$ cat config.mk
export PLATFORM = ihp-sg13g2
export DESIGN_NAME = tape_ctrl_flat
export DESIGN_NICKNAME = d
export VERILOG_FILES = /design/src/rtl/tape_ctrl_if.sv /design/src/rtl/tape_ctrl.sv /design/src/flat_wrapper.sv
export SDC_FILE = /design/constraint.sdc
export NUM_CORES = 1
export LEC_CHECK = 0
export BUFFER_PORTS_ARGS = -buffer_cell sg13g2_buf_2
export CAP_MARGIN = 40
export CORE_ASPECT_RATIO = 1.2
export CORE_UTILIZATION = 50
export DETAILED_ROUTE_END_ITERATION = 7
export GPL_ROUTABILITY_DRIVEN = 1
export GPL_TIMING_DRIVEN = 1
export PLACE_DENSITY = 0.78
export SYNTH_ARGS = -nofsm -noshare
export SYNTH_HDL_FRONTEND = slang
export SYNTH_SLANG_ARGS = --single-unit
$ cat constraint.sdc
create_clock -name clk -period 2 [get_ports clk]
set_input_delay 0.3 -clock clk [delete_from_list [all_inputs] [get_ports clk]]
set_output_delay 0.3 -clock clk [all_outputs]
set_load 0.05 [all_outputs]
$ cat src/rtl/tape_ctrl_if.sv
// Loader-side download bus and the shared tape-image RAM port.
// The master drives the loader strobes. The slave (tape_ctrl) drives the RAM port.
interface tape_ctrl_if;
    logic        dl_active;
    logic        dl_wr;
    logic [15:0] dl_addr;
    logic [7:0]  dl_data;
    logic [15:0] ram_addr;
    logic [7:0]  ram_din;
    logic        ram_we;

    modport master (
        output dl_active, dl_wr, dl_addr, dl_data,
        input  ram_addr, ram_din, ram_we
    );

    modport slave (
        input  dl_active, dl_wr, dl_addr, dl_data,
        output ram_addr, ram_din, ram_we
    );
endinterface

$ cat src/rtl/tape_ctrl.sv
// Cassette emulation sequencer: arbitrates the tape RAM between loader and player,
// generates the bit-cell strobe and drives the player's ctrl/reset inputs.
module tape_ctrl #(
    parameter int CLK_DIV = 2400,
    parameter int TMO     = 8
) (
    input  logic         clk,
    input  logic         reset,
    tape_ctrl_if.slave   bus,
    input  logic         key_play,
    input  logic         key_stop,
    input  logic         key_rewind,
    input  logic         tape_req,
    input  logic [15:0]  tape_addr,
    output logic [15:0]  length,
    output logic [1:0]   ctrl,
    output logic         player_reset,
    output logic         tape_clk,
    output logic [2:0]   status
);
    localparam int DIV_W = $clog2(CLK_DIV);
    localparam int TMO_W = $clog2(TMO + 1);

    typedef enum logic [2:0] {
        EMPTY  = 3'd0,
        LOAD   = 3'd1,
        READY  = 3'd2,
        PLAY   = 3'd3,
        REWIND = 3'd4
    } state_t;

    state_t             state_q, state_d;
    logic [15:0]        length_q, length_d;
    logic [1:0]         ctrl_q, ctrl_d;
    logic               player_reset_q, player_reset_d;
    logic               tape_clk_q, tape_clk_d;
    logic [DIV_W-1:0]   div_cnt_q, div_cnt_d;
    logic [TMO_W-1:0]   tmo_cnt_q, tmo_cnt_d;
    logic               seen_req_q, seen_req_d;
    logic               rew_cnt_q, rew_cnt_d;
    logic               tape_req_q;

    // Highest written address + 1, saturating so a write at 0xFFFF reports 0xFFFF.
    function automatic logic [15:0] grow_length(input logic [15:0] cur, input logic [15:0] addr);
        logic [16:0] inc;
        logic [15:0] sat;
        inc = {1'b0, addr} + 17'd1;
        sat = inc[16] ? 16'hFFFF : inc[15:0];
        return (sat > cur) ? sat : cur;
    endfunction

    logic tape_req_fall;
    logic play_timeout;
    assign tape_req_fall = tape_req_q && !tape_req;
    assign play_timeout  = !seen_req_q && !tape_req && (tmo_cnt_q == TMO_W'(TMO - 1));

    always_comb begin
        state_d        = state_q;
        length_d       = length_q;
        ctrl_d         = 2'd0;
        player_reset_d = 1'b0;
        rew_cnt_d      = 1'b0;
        tmo_cnt_d      = tmo_cnt_q;
        seen_req_d     = seen_req_q;
        if (div_cnt_q == DIV_W'(CLK_DIV - 1)) begin
            div_cnt_d  = '0;
            tape_clk_d = 1'b1;
        end else begin
            div_cnt_d  = div_cnt_q + 1'b1;
            tape_clk_d = 1'b0;
        end

        if (bus.dl_active) begin
            if (state_q != LOAD) begin
                state_d        = LOAD;
                length_d       = '0;
                // Aborting an active player keeps it in reset for the whole download.
                player_reset_d = (state_q == PLAY) || (state_q == REWIND);
            end else begin
                player_reset_d = player_reset_q;
                if (bus.dl_wr)
                    length_d = grow_length(length_q, bus.dl_addr);
            end
        end else begin
            case (state_q)
                LOAD: begin
                    if (length_q == 16'd0) begin
                        state_d = EMPTY;
                    end else begin
                        state_d        = REWIND;
                        player_reset_d = 1'b1;
                    end
                end
                READY: begin
                    if (key_stop) begin
                        state_d = READY;
                    end else if (key_rewind) begin
                        state_d        = REWIND;
                        player_reset_d = 1'b1;
                    end else if (key_play) begin
                        state_d    = PLAY;
                        ctrl_d     = 2'd1;
                        tmo_cnt_d  = '0;
                        seen_req_d = 1'b0;
                        div_cnt_d  = '0;
                        tape_clk_d = 1'b0;
                    end
                end
                PLAY: begin
                    if (key_stop || key_rewind || tape_req_fall || play_timeout) begin
                        state_d        = REWIND;
                        player_reset_d = 1'b1;
                    end else begin
                        ctrl_d = (ctrl_q == 2'd1 && !tape_req) ? 2'd1 : 2'd0;
                        if (tape_req)
                            seen_req_d = 1'b1;
                        if (!seen_req_q)
                            tmo_cnt_d = tmo_cnt_q + 1'b1;
                    end
                end
                REWIND: begin
                    if (rew_cnt_q) begin
                        state_d = READY;
                    end else begin
                        rew_cnt_d      = 1'b1;
                        player_reset_d = 1'b1;
                    end
                end
                default: state_d = state_q;
            endcase
        end
    end

    always_ff @(posedge clk) begin
        if (reset) begin
            state_q        <= EMPTY;
            length_q       <= '0;
            ctrl_q         <= 2'd0;
            player_reset_q <= 1'b0;
            tape_clk_q     <= 1'b0;
            div_cnt_q      <= '0;
            tmo_cnt_q      <= '0;
            seen_req_q     <= 1'b0;
            rew_cnt_q      <= 1'b0;
            tape_req_q     <= 1'b0;
        end else begin
            state_q        <= state_d;
            length_q       <= length_d;
            ctrl_q         <= ctrl_d;
            player_reset_q <= player_reset_d;
            tape_clk_q     <= tape_clk_d;
            div_cnt_q      <= div_cnt_d;
            tmo_cnt_q      <= tmo_cnt_d;
            seen_req_q     <= seen_req_d;
            rew_cnt_q      <= rew_cnt_d;
            tape_req_q     <= tape_req;
        end
    end

    // RAM port follows the registered state; writes only while the download is live.
    always_comb begin
        bus.ram_addr = tape_addr;
        bus.ram_din  = 8'd0;
        bus.ram_we   = 1'b0;
        if (state_q == LOAD) begin
            bus.ram_addr = bus.dl_addr;
            bus.ram_din  = bus.dl_data;
            bus.ram_we   = bus.dl_wr && bus.dl_active;
        end
    end

    assign length       = length_q;
    assign ctrl         = ctrl_q;
    assign player_reset = player_reset_q;
    assign tape_clk     = tape_clk_q;
    assign status       = state_q;
endmodule

$ cat src/flat_wrapper.sv
// flat-port wrapper written by rule: the top's interface ports become plain ports
module tape_ctrl_flat 
#(
    parameter int CLK_DIV = 2400,
    parameter int TMO     = 8
)
  (clk, reset, key_play, key_stop, key_rewind, tape_req, tape_addr, length, ctrl, player_reset, tape_clk, status, bus_dl_active, bus_dl_wr, bus_dl_addr, bus_dl_data, bus_ram_addr, bus_ram_din, bus_ram_we);
  tape_ctrl_if bus_i ();
  input  logic clk;
  input  logic reset;
  input  logic key_play;
  input  logic key_stop;
  input  logic key_rewind;
  input  logic tape_req;
  input  logic [15:0] tape_addr;
  output logic [15:0] length;
  output logic [1:0] ctrl;
  output logic player_reset;
  output logic tape_clk;
  output logic [2:0] status;
  input wire logic [$bits(bus_i.dl_active)-1:0] bus_dl_active;
  input wire logic [$bits(bus_i.dl_wr)-1:0] bus_dl_wr;
  input wire logic [$bits(bus_i.dl_addr)-1:0] bus_dl_addr;
  input wire logic [$bits(bus_i.dl_data)-1:0] bus_dl_data;
  output wire logic [$bits(bus_i.ram_addr)-1:0] bus_ram_addr;
  output wire logic [$bits(bus_i.ram_din)-1:0] bus_ram_din;
  output wire logic [$bits(bus_i.ram_we)-1:0] bus_ram_we;
  assign bus_i.dl_active = bus_dl_active;
  assign bus_i.dl_wr = bus_dl_wr;
  assign bus_i.dl_addr = bus_dl_addr;
  assign bus_i.dl_data = bus_dl_data;
  assign bus_ram_addr = bus_i.ram_addr;
  assign bus_ram_din = bus_i.ram_din;
  assign bus_ram_we = bus_i.ram_we;
  tape_ctrl #(.CLK_DIV(CLK_DIV), .TMO(TMO)) u_core (.clk(clk), .reset(reset), .bus(bus_i), .key_play(key_play), .key_stop(key_stop), .key_rewind(key_rewind), .tape_req(tape_req), .tape_addr(tape_addr), .length(length), .ctrl(ctrl), .player_reset(player_reset), .tape_clk(tape_clk), .status(status));
endmodule
### Yosys cells after proc, flatten, opt, wreduce, memory -nomap -nowiden

Cells that the tools add are included.

| operators by class | value |
|---|---|
| eq/ne operators | 18 |
| reduce and logical (&&, ||, !) cells | 22 |
| add/subtract/negate cells | 3 |
| bitwise gates (word level) | 2 |
| muxes and demuxes | 54 |
| order comparisons | 1 |

Operator list:

| cell | number |
|---|---|
| 16-bit two-way mux | 5 |
| 12-bit two-way mux | 6 |
| 3-bit two-way mux | 8 |
| 1-bit two-way mux | 21 |
| 4-bit two-way mux | 5 |
| 16-bit by 1-bit adder with 17-bit output (second input constant) | 1 |
| 16-bit > comparator | 1 |
| 16-bit zero test | 1 |
| 7-bit AND reduction | 2 |
| 12-bit by 1-bit adder with 12-bit output (second input constant) | 1 |
| 12-bit == test (second input constant) | 1 |
| 2-bit != test (second input constant) | 6 |
| 3-bit case mux with 4 select lines | 1 |
| 8-bit two-way mux | 1 |
| 4-bit case mux with 2 select lines | 1 |
| 3-bit by 2-bit == test with 1-bit output (second input constant) | 2 |
| 2-bit two-way mux | 3 |
| 2-bit nonzero test | 3 |
| 1-bit logical AND | 5 |
| 5-bit != test (second input constant) | 1 |
| 5-bit AND reduction | 1 |
| 5-bit nonzero test | 1 |
| 4-bit by 1-bit adder with 4-bit output (second input constant) | 1 |
| 4-bit by 3-bit == test with 1-bit output (second input constant) | 1 |
| 16 further kinds | 21 |

| storage, ports and cells | value |
|---|---|
| word-level logic and storage cells | 110 |
| output and inout bits | 48 |
| bits of input ports | 48 |
| flip-flop bits (word level) | 42 |

### Depth between registers and ports, before layout

| depth | value |
|---|---|
| depth in word-level cells | 7 |
| depth in mapped cells | 15 |
| depth with buffers taken out | 10 |

### Worst setup path after synthesis

Ideal clock, no wire load.

| timing path | value |
|---|---|
| path type | input port to flip-flop |
| start | input bus_dl_addr[0] |
| end | register u_core.length_q[11] (netlist: u_core.length[11]) |
| setup slack | -0.078 ns |
| arrival | 1.950 ns |
| stages | 15 |
| required time | 1.873 ns |
| buffers on the path | 5 |
| path through | buf_8 and4_1 buf_1 and3_1 buf_1 mux2_2 a22oi_1 and4_2 nand4_1 a21oi_2 or2_2 buf_8 buf_8 nand4_1 o21ai_1 |

| on the way | value |
|---|---|
| word-level cells in the longest chain between the ends | 5 |

RTL lines:

| item | RTL line | RTL |
|---|---|---|
| start: declaration | flat_wrapper.sv:23 | `input wire logic [$bits(bus_i.dl_addr)-1:0] bus_dl_addr;` |
| 16-bit by 1-bit adder with 17-bit output (*) | tape_ctrl.sv:47 | `inc = {1'b0, addr} + 17'd1;` |
| 16-bit two-way mux (*) | tape_ctrl.sv:48 | `sat = inc[16] ? 16'hFFFF : inc[15:0];` |
| 16-bit > comparator / 16-bit two-way mux (equally long branches) | tape_ctrl.sv:49 | `return (sat > cur) ? sat : cur;` |
| 2-bit nonzero test (no line) / 16-bit two-way mux (equally long branches) | - |  |
| 3-bit AND reduction (no line) / 16-bit two-way mux (equally long branches) | - |  |
| end signal: assignment | tape_ctrl.sv:148 | `length_q <= length_d;` |
| end: declaration | tape_ctrl.sv:33 | `logic [15:0] length_q, length_d;` |

Mark *: on every way between the ends. The rest lies on a longest branch, timed or not. The select of a mux whose other input is x is not followed.
A chain may end at the register's enable or synchronous reset.

### Worst setup path in the final report

| timing path | value |
|---|---|
| start | input bus_dl_addr[0] |
| end | register u_core.length_q[10] (netlist: u_core.length[10]) |

The elaborated chain is that of the path after synthesis.

==> summary.md <==
| Metric | Value |
|---|---|
| Total of max-cap violations | 0 |
| Global-route wire length before repair | 21.8 mm |
| Clock tree from TritonCTS | done |
| Dpl cells | 615 |
| Slowest cell on the critical path | sg13g2_and4_1 |
| Via Count | 3,615 |
| Source-to-sink clock delay at the later pin of the worst-skew pair | 230 ps |
| Most used cells in the layout excluding fill and tap cells | sg13g2_buf_2, sg13g2_buf_1, sg13g2_o21ai_1 |
| Clock net sink count | 41 |
| Class of the most critical hold timing path | input port to flip-flop |
| Final net count | 677 |
| Ratio of cells with drive above 1 in the final layout | 0.213 |
| Total number of tap cells | 0 |
| Data arrival at the endpoint of the critical path | 1970 ps |
| Total wirelength of the detailed-routed design | 13.6 mm |
| Post-synthesis instance area | 6130 um2 |
| Synth top area share | 0.327 |
| Sequential share of the synthesized area | 0.327 |
| Type of origin of the critical path | input port |
| Cell types with the largest area share after synthesis | sg13g2_dfrbpq_1, sg13g2_o21ai_1, sg13g2_mux2_1 |
| Number of hold-repair buffers added at the cts stage | 0 |
| Initial core utilization | 0.519 |
| Routability congestion estimate | 0.550 |
| Vias per Instance | 5.70 |
| Crit-path cells | buf_2 > nand4_1 > buf_4 > nor3_2 > buf_1 > mux2_1 > nand3_1 > a221oi_1 > and4_1 > a21oi_1 > o21ai_1 > a21oi_2 > buf_4 > o21ai_1 |
| Number of flip-flops and latches in the synthesized netlist | 41 |
| Max-fanout violation count | 0 |
| Headroom to the max-slew limit | 0.888 |
| Total die area | 21,300 um2 |
| Period utilization | 0.936 |
| Kind of end point of the critical path | flip-flop |
| Number of buffers on the longest clock path | 2 |
| Commonest non-fill, non-tap cell in the layout | sg13g2_buf_2 |
| Number of global-route vias before repair | 3,570 |
| CTS Buf Count | 9 |
| Largest net degree at the start of global routing | 9 |
| Count of endpoints failing setup in the final report | 0 |
| Max-slew violation count | 0 |
| Core ar. | 11,800 um2 |
| Boundary Pins | 96 |
| Slew of the pin with the lowest slew margin | 280 ps |
| Number of antenna violations at the first check in global routing | 0 |
| Worst setup slack after placement | -103 ps |
| # rows | 31 |
| Antenna diodes | 0 |
| Distinct cells, synth | 40 |
| Clk Tree Root Cell | sg13g2_buf_4 |
| Critical path class | input port to flip-flop |
| Final non-filler cell total | 634 |
| Wire length per cell after detailed routing | 21.5 um |
| DP Area | 7430 um2 |
| Utilization of the core after routing | 0.646 |
| Leading register cell type out of synthesis | sg13g2_dfrbpq_1 |
| Critical-path maximum fanout | 8 |
| H-Tree Level Count | 3 |
| Number of hold violations in the final report | 0 |
| Worst path setup slack after routing | 127 ps |
| Leakage power of the design | 295 nW |
| Worst clock skew on the final layout | 6.06 ps |
| Number of detailed-routing iterations run before antenna repair | 5 |
| Avg Cell Area, Syn | 14.1 um2 |
| Count of buffering cells on the critical path with inverters included | 4 |
| Finished layout cell area | 7630 um2 |
| Fmax achieved | 534 MHz |
| DP Wirelength | 11.4 mm |
| Final critical delay including setup and external delays | 1870 ps |
| Number of instances in the synthesized netlist | 436 |
| GRT Util Overall | 0.0890 |
| Biggest area consumer among synthesized cells | sg13g2_dfrbpq_1 |
| Iteration-0 DRC count of the detailed router | 331 |
| Horizontal die dimension | 136 um |
| Cell type group with the largest total delay on the critical path | simple AND/OR/NAND/NOR gates |
| Worst voltage drop across the vdd grid | 2.10 mV |
| Number of port buffers | 94 |
| Floorplan die height | 156 um |
| Worst endpoint required time | 2100 ps |
| Total number of yosys warnings | 1 |
| Power per Cell Area | 246 nW/um2 |
| Largest incremental delay on the critical path | 220 ps |
| Post-route total power | 1.87 mW |
| Residual overflow from global routing | 0 |
| Clock transition at path regs | 50 ps |
| Status | completed |
| Count of unresolved DRC violations after routing | 0 |
| Residual antenna-violating net count after detailed routing | 0 |
| Growth of design area from synthesis to finish | 24.4% |
-- layer usage --
metal   track usage  wire, um  part of all wire
Metal3        0.126      5570              0.41
Metal4     0.000433       575             0.042
Metal2        0.242      7450              0.55
Metal5            0        12           0.00088
-- registers in the layout, summed over array words and instances, names as in the netlist --
register / cells
u_core.div_cnt_q: 12
u_core.tmo_cnt_q: 4
u_core.seen_req_q: 1
u_core.rew_cnt_q: 1
u_core.tape_req_q: 1
u_core.tape_clk: 1
u_core.player_reset: 1
u_core.ctrl: 1
u_core.status: 3
u_core.length: 16
-- Yosys cell counts, types with 13 or more instances --
master           instances
sg13g2_a21oi_1          21
sg13g2_and2_1           18
sg13g2_buf_1            13
sg13g2_buf_8            13
sg13g2_dfrbpq_1         41
sg13g2_inv_1            32
sg13g2_mux2_1           20
sg13g2_nand2_1          29
sg13g2_nand2b_1         17
sg13g2_nand3_1          19
sg13g2_nand4_1          26
sg13g2_nor2_1           33
sg13g2_o21ai_1          43
sg13g2_xnor2_1          13
-- path summary, 6_finish.rpt --
kind / startpoint / end / slack (ps) / cells past startpoint
max: bus_dl_addr[0] / u_core.length[10]$_SDFFE_PP0P_ / 130 / 14
min: reset / u_core.tmo_cnt_q[3]$_SDFFE_PP0P_ / 210 / 2
max reg2reg: u_core.length[1]$_SDFFE_PP0P_ / u_core.length[12]$_SDFFE_PP0P_ / 340 / 11
min reg2reg: u_core.div_cnt_q[0]$_SDFF_PP0_ / u_core.div_cnt_q[0]$_SDFF_PP0_ / 300 / 1
-- worst register-to-register path: stages (launching register included) --
cell,delay (ps)
sg13g2_dfrbpq_1,290
sg13g2_nand2b_1,120
sg13g2_a21oi_1,70
sg13g2_or3_1,140
sg13g2_a22oi_1,100
sg13g2_a21o_1,130
sg13g2_a21o_1,140
sg13g2_a21oi_2,80
sg13g2_or2_2,180
sg13g2_buf_8,100
sg13g2_a221oi_1,120
sg13g2_nand2b_1,90
-- stage by stage --
stage / setup TNS [ps] / hold slack, ps
after floorplan: -85.8 / 270
after global placement: -58.2 / 286
after detailed placement: -1310 / 290
after CTS: 0 / 206
after global routing: -4.58 / 210
final: 0 / 210
-- final cells by class --
cell class / count / area, um2
clock buffers: 9 / 131
clock inverters: 7 / 38.1
fillers: 654 / 4180
inverters: 33 / 181
multi-input cells: 326 / 3440
flip-flops and latches: 41 / 2010
tie cells: 42 / 305
repair buffers: 176 / 1530
-- power breakdown --
| part | switching [mW] | total, mW | internal, mW |
|---|---|---|---|
| Clock | 0.192 | 0.368 | 0.176 |
| Combinational | 0.228 | 0.370 | 0.142 |
| Sequential | 0.0113 | 1.14 | 1.13 |
| Total | 0.432 | 1.87 | 1.44 |
-- logic make-up (layout without fill, tap and decap cells) --
kind of cell | Yosys count | count (layout) | synth area share
AND/OR/NAND/NOR | 198 | 198 | 0.304
XOR/XNOR | 18 | 18 | 0.0426
multiplexers | 23 | 23 | 0.0689
AO/OA/AOI/OAI | 87 | 87 | 0.142
buffers and inverters | 67 | 225 | 0.113
flip-flops | 41 | 41 | 0.327
other | 2 | 42 | 0.00237
-- what timing repair did --
item | CTS | global route
resized for setup | 0 | 3
setup endpoints to repair | 0 | 15
setup buffers | 0 | 3
No activity file was read; power rests on OpenSTA's default activity.
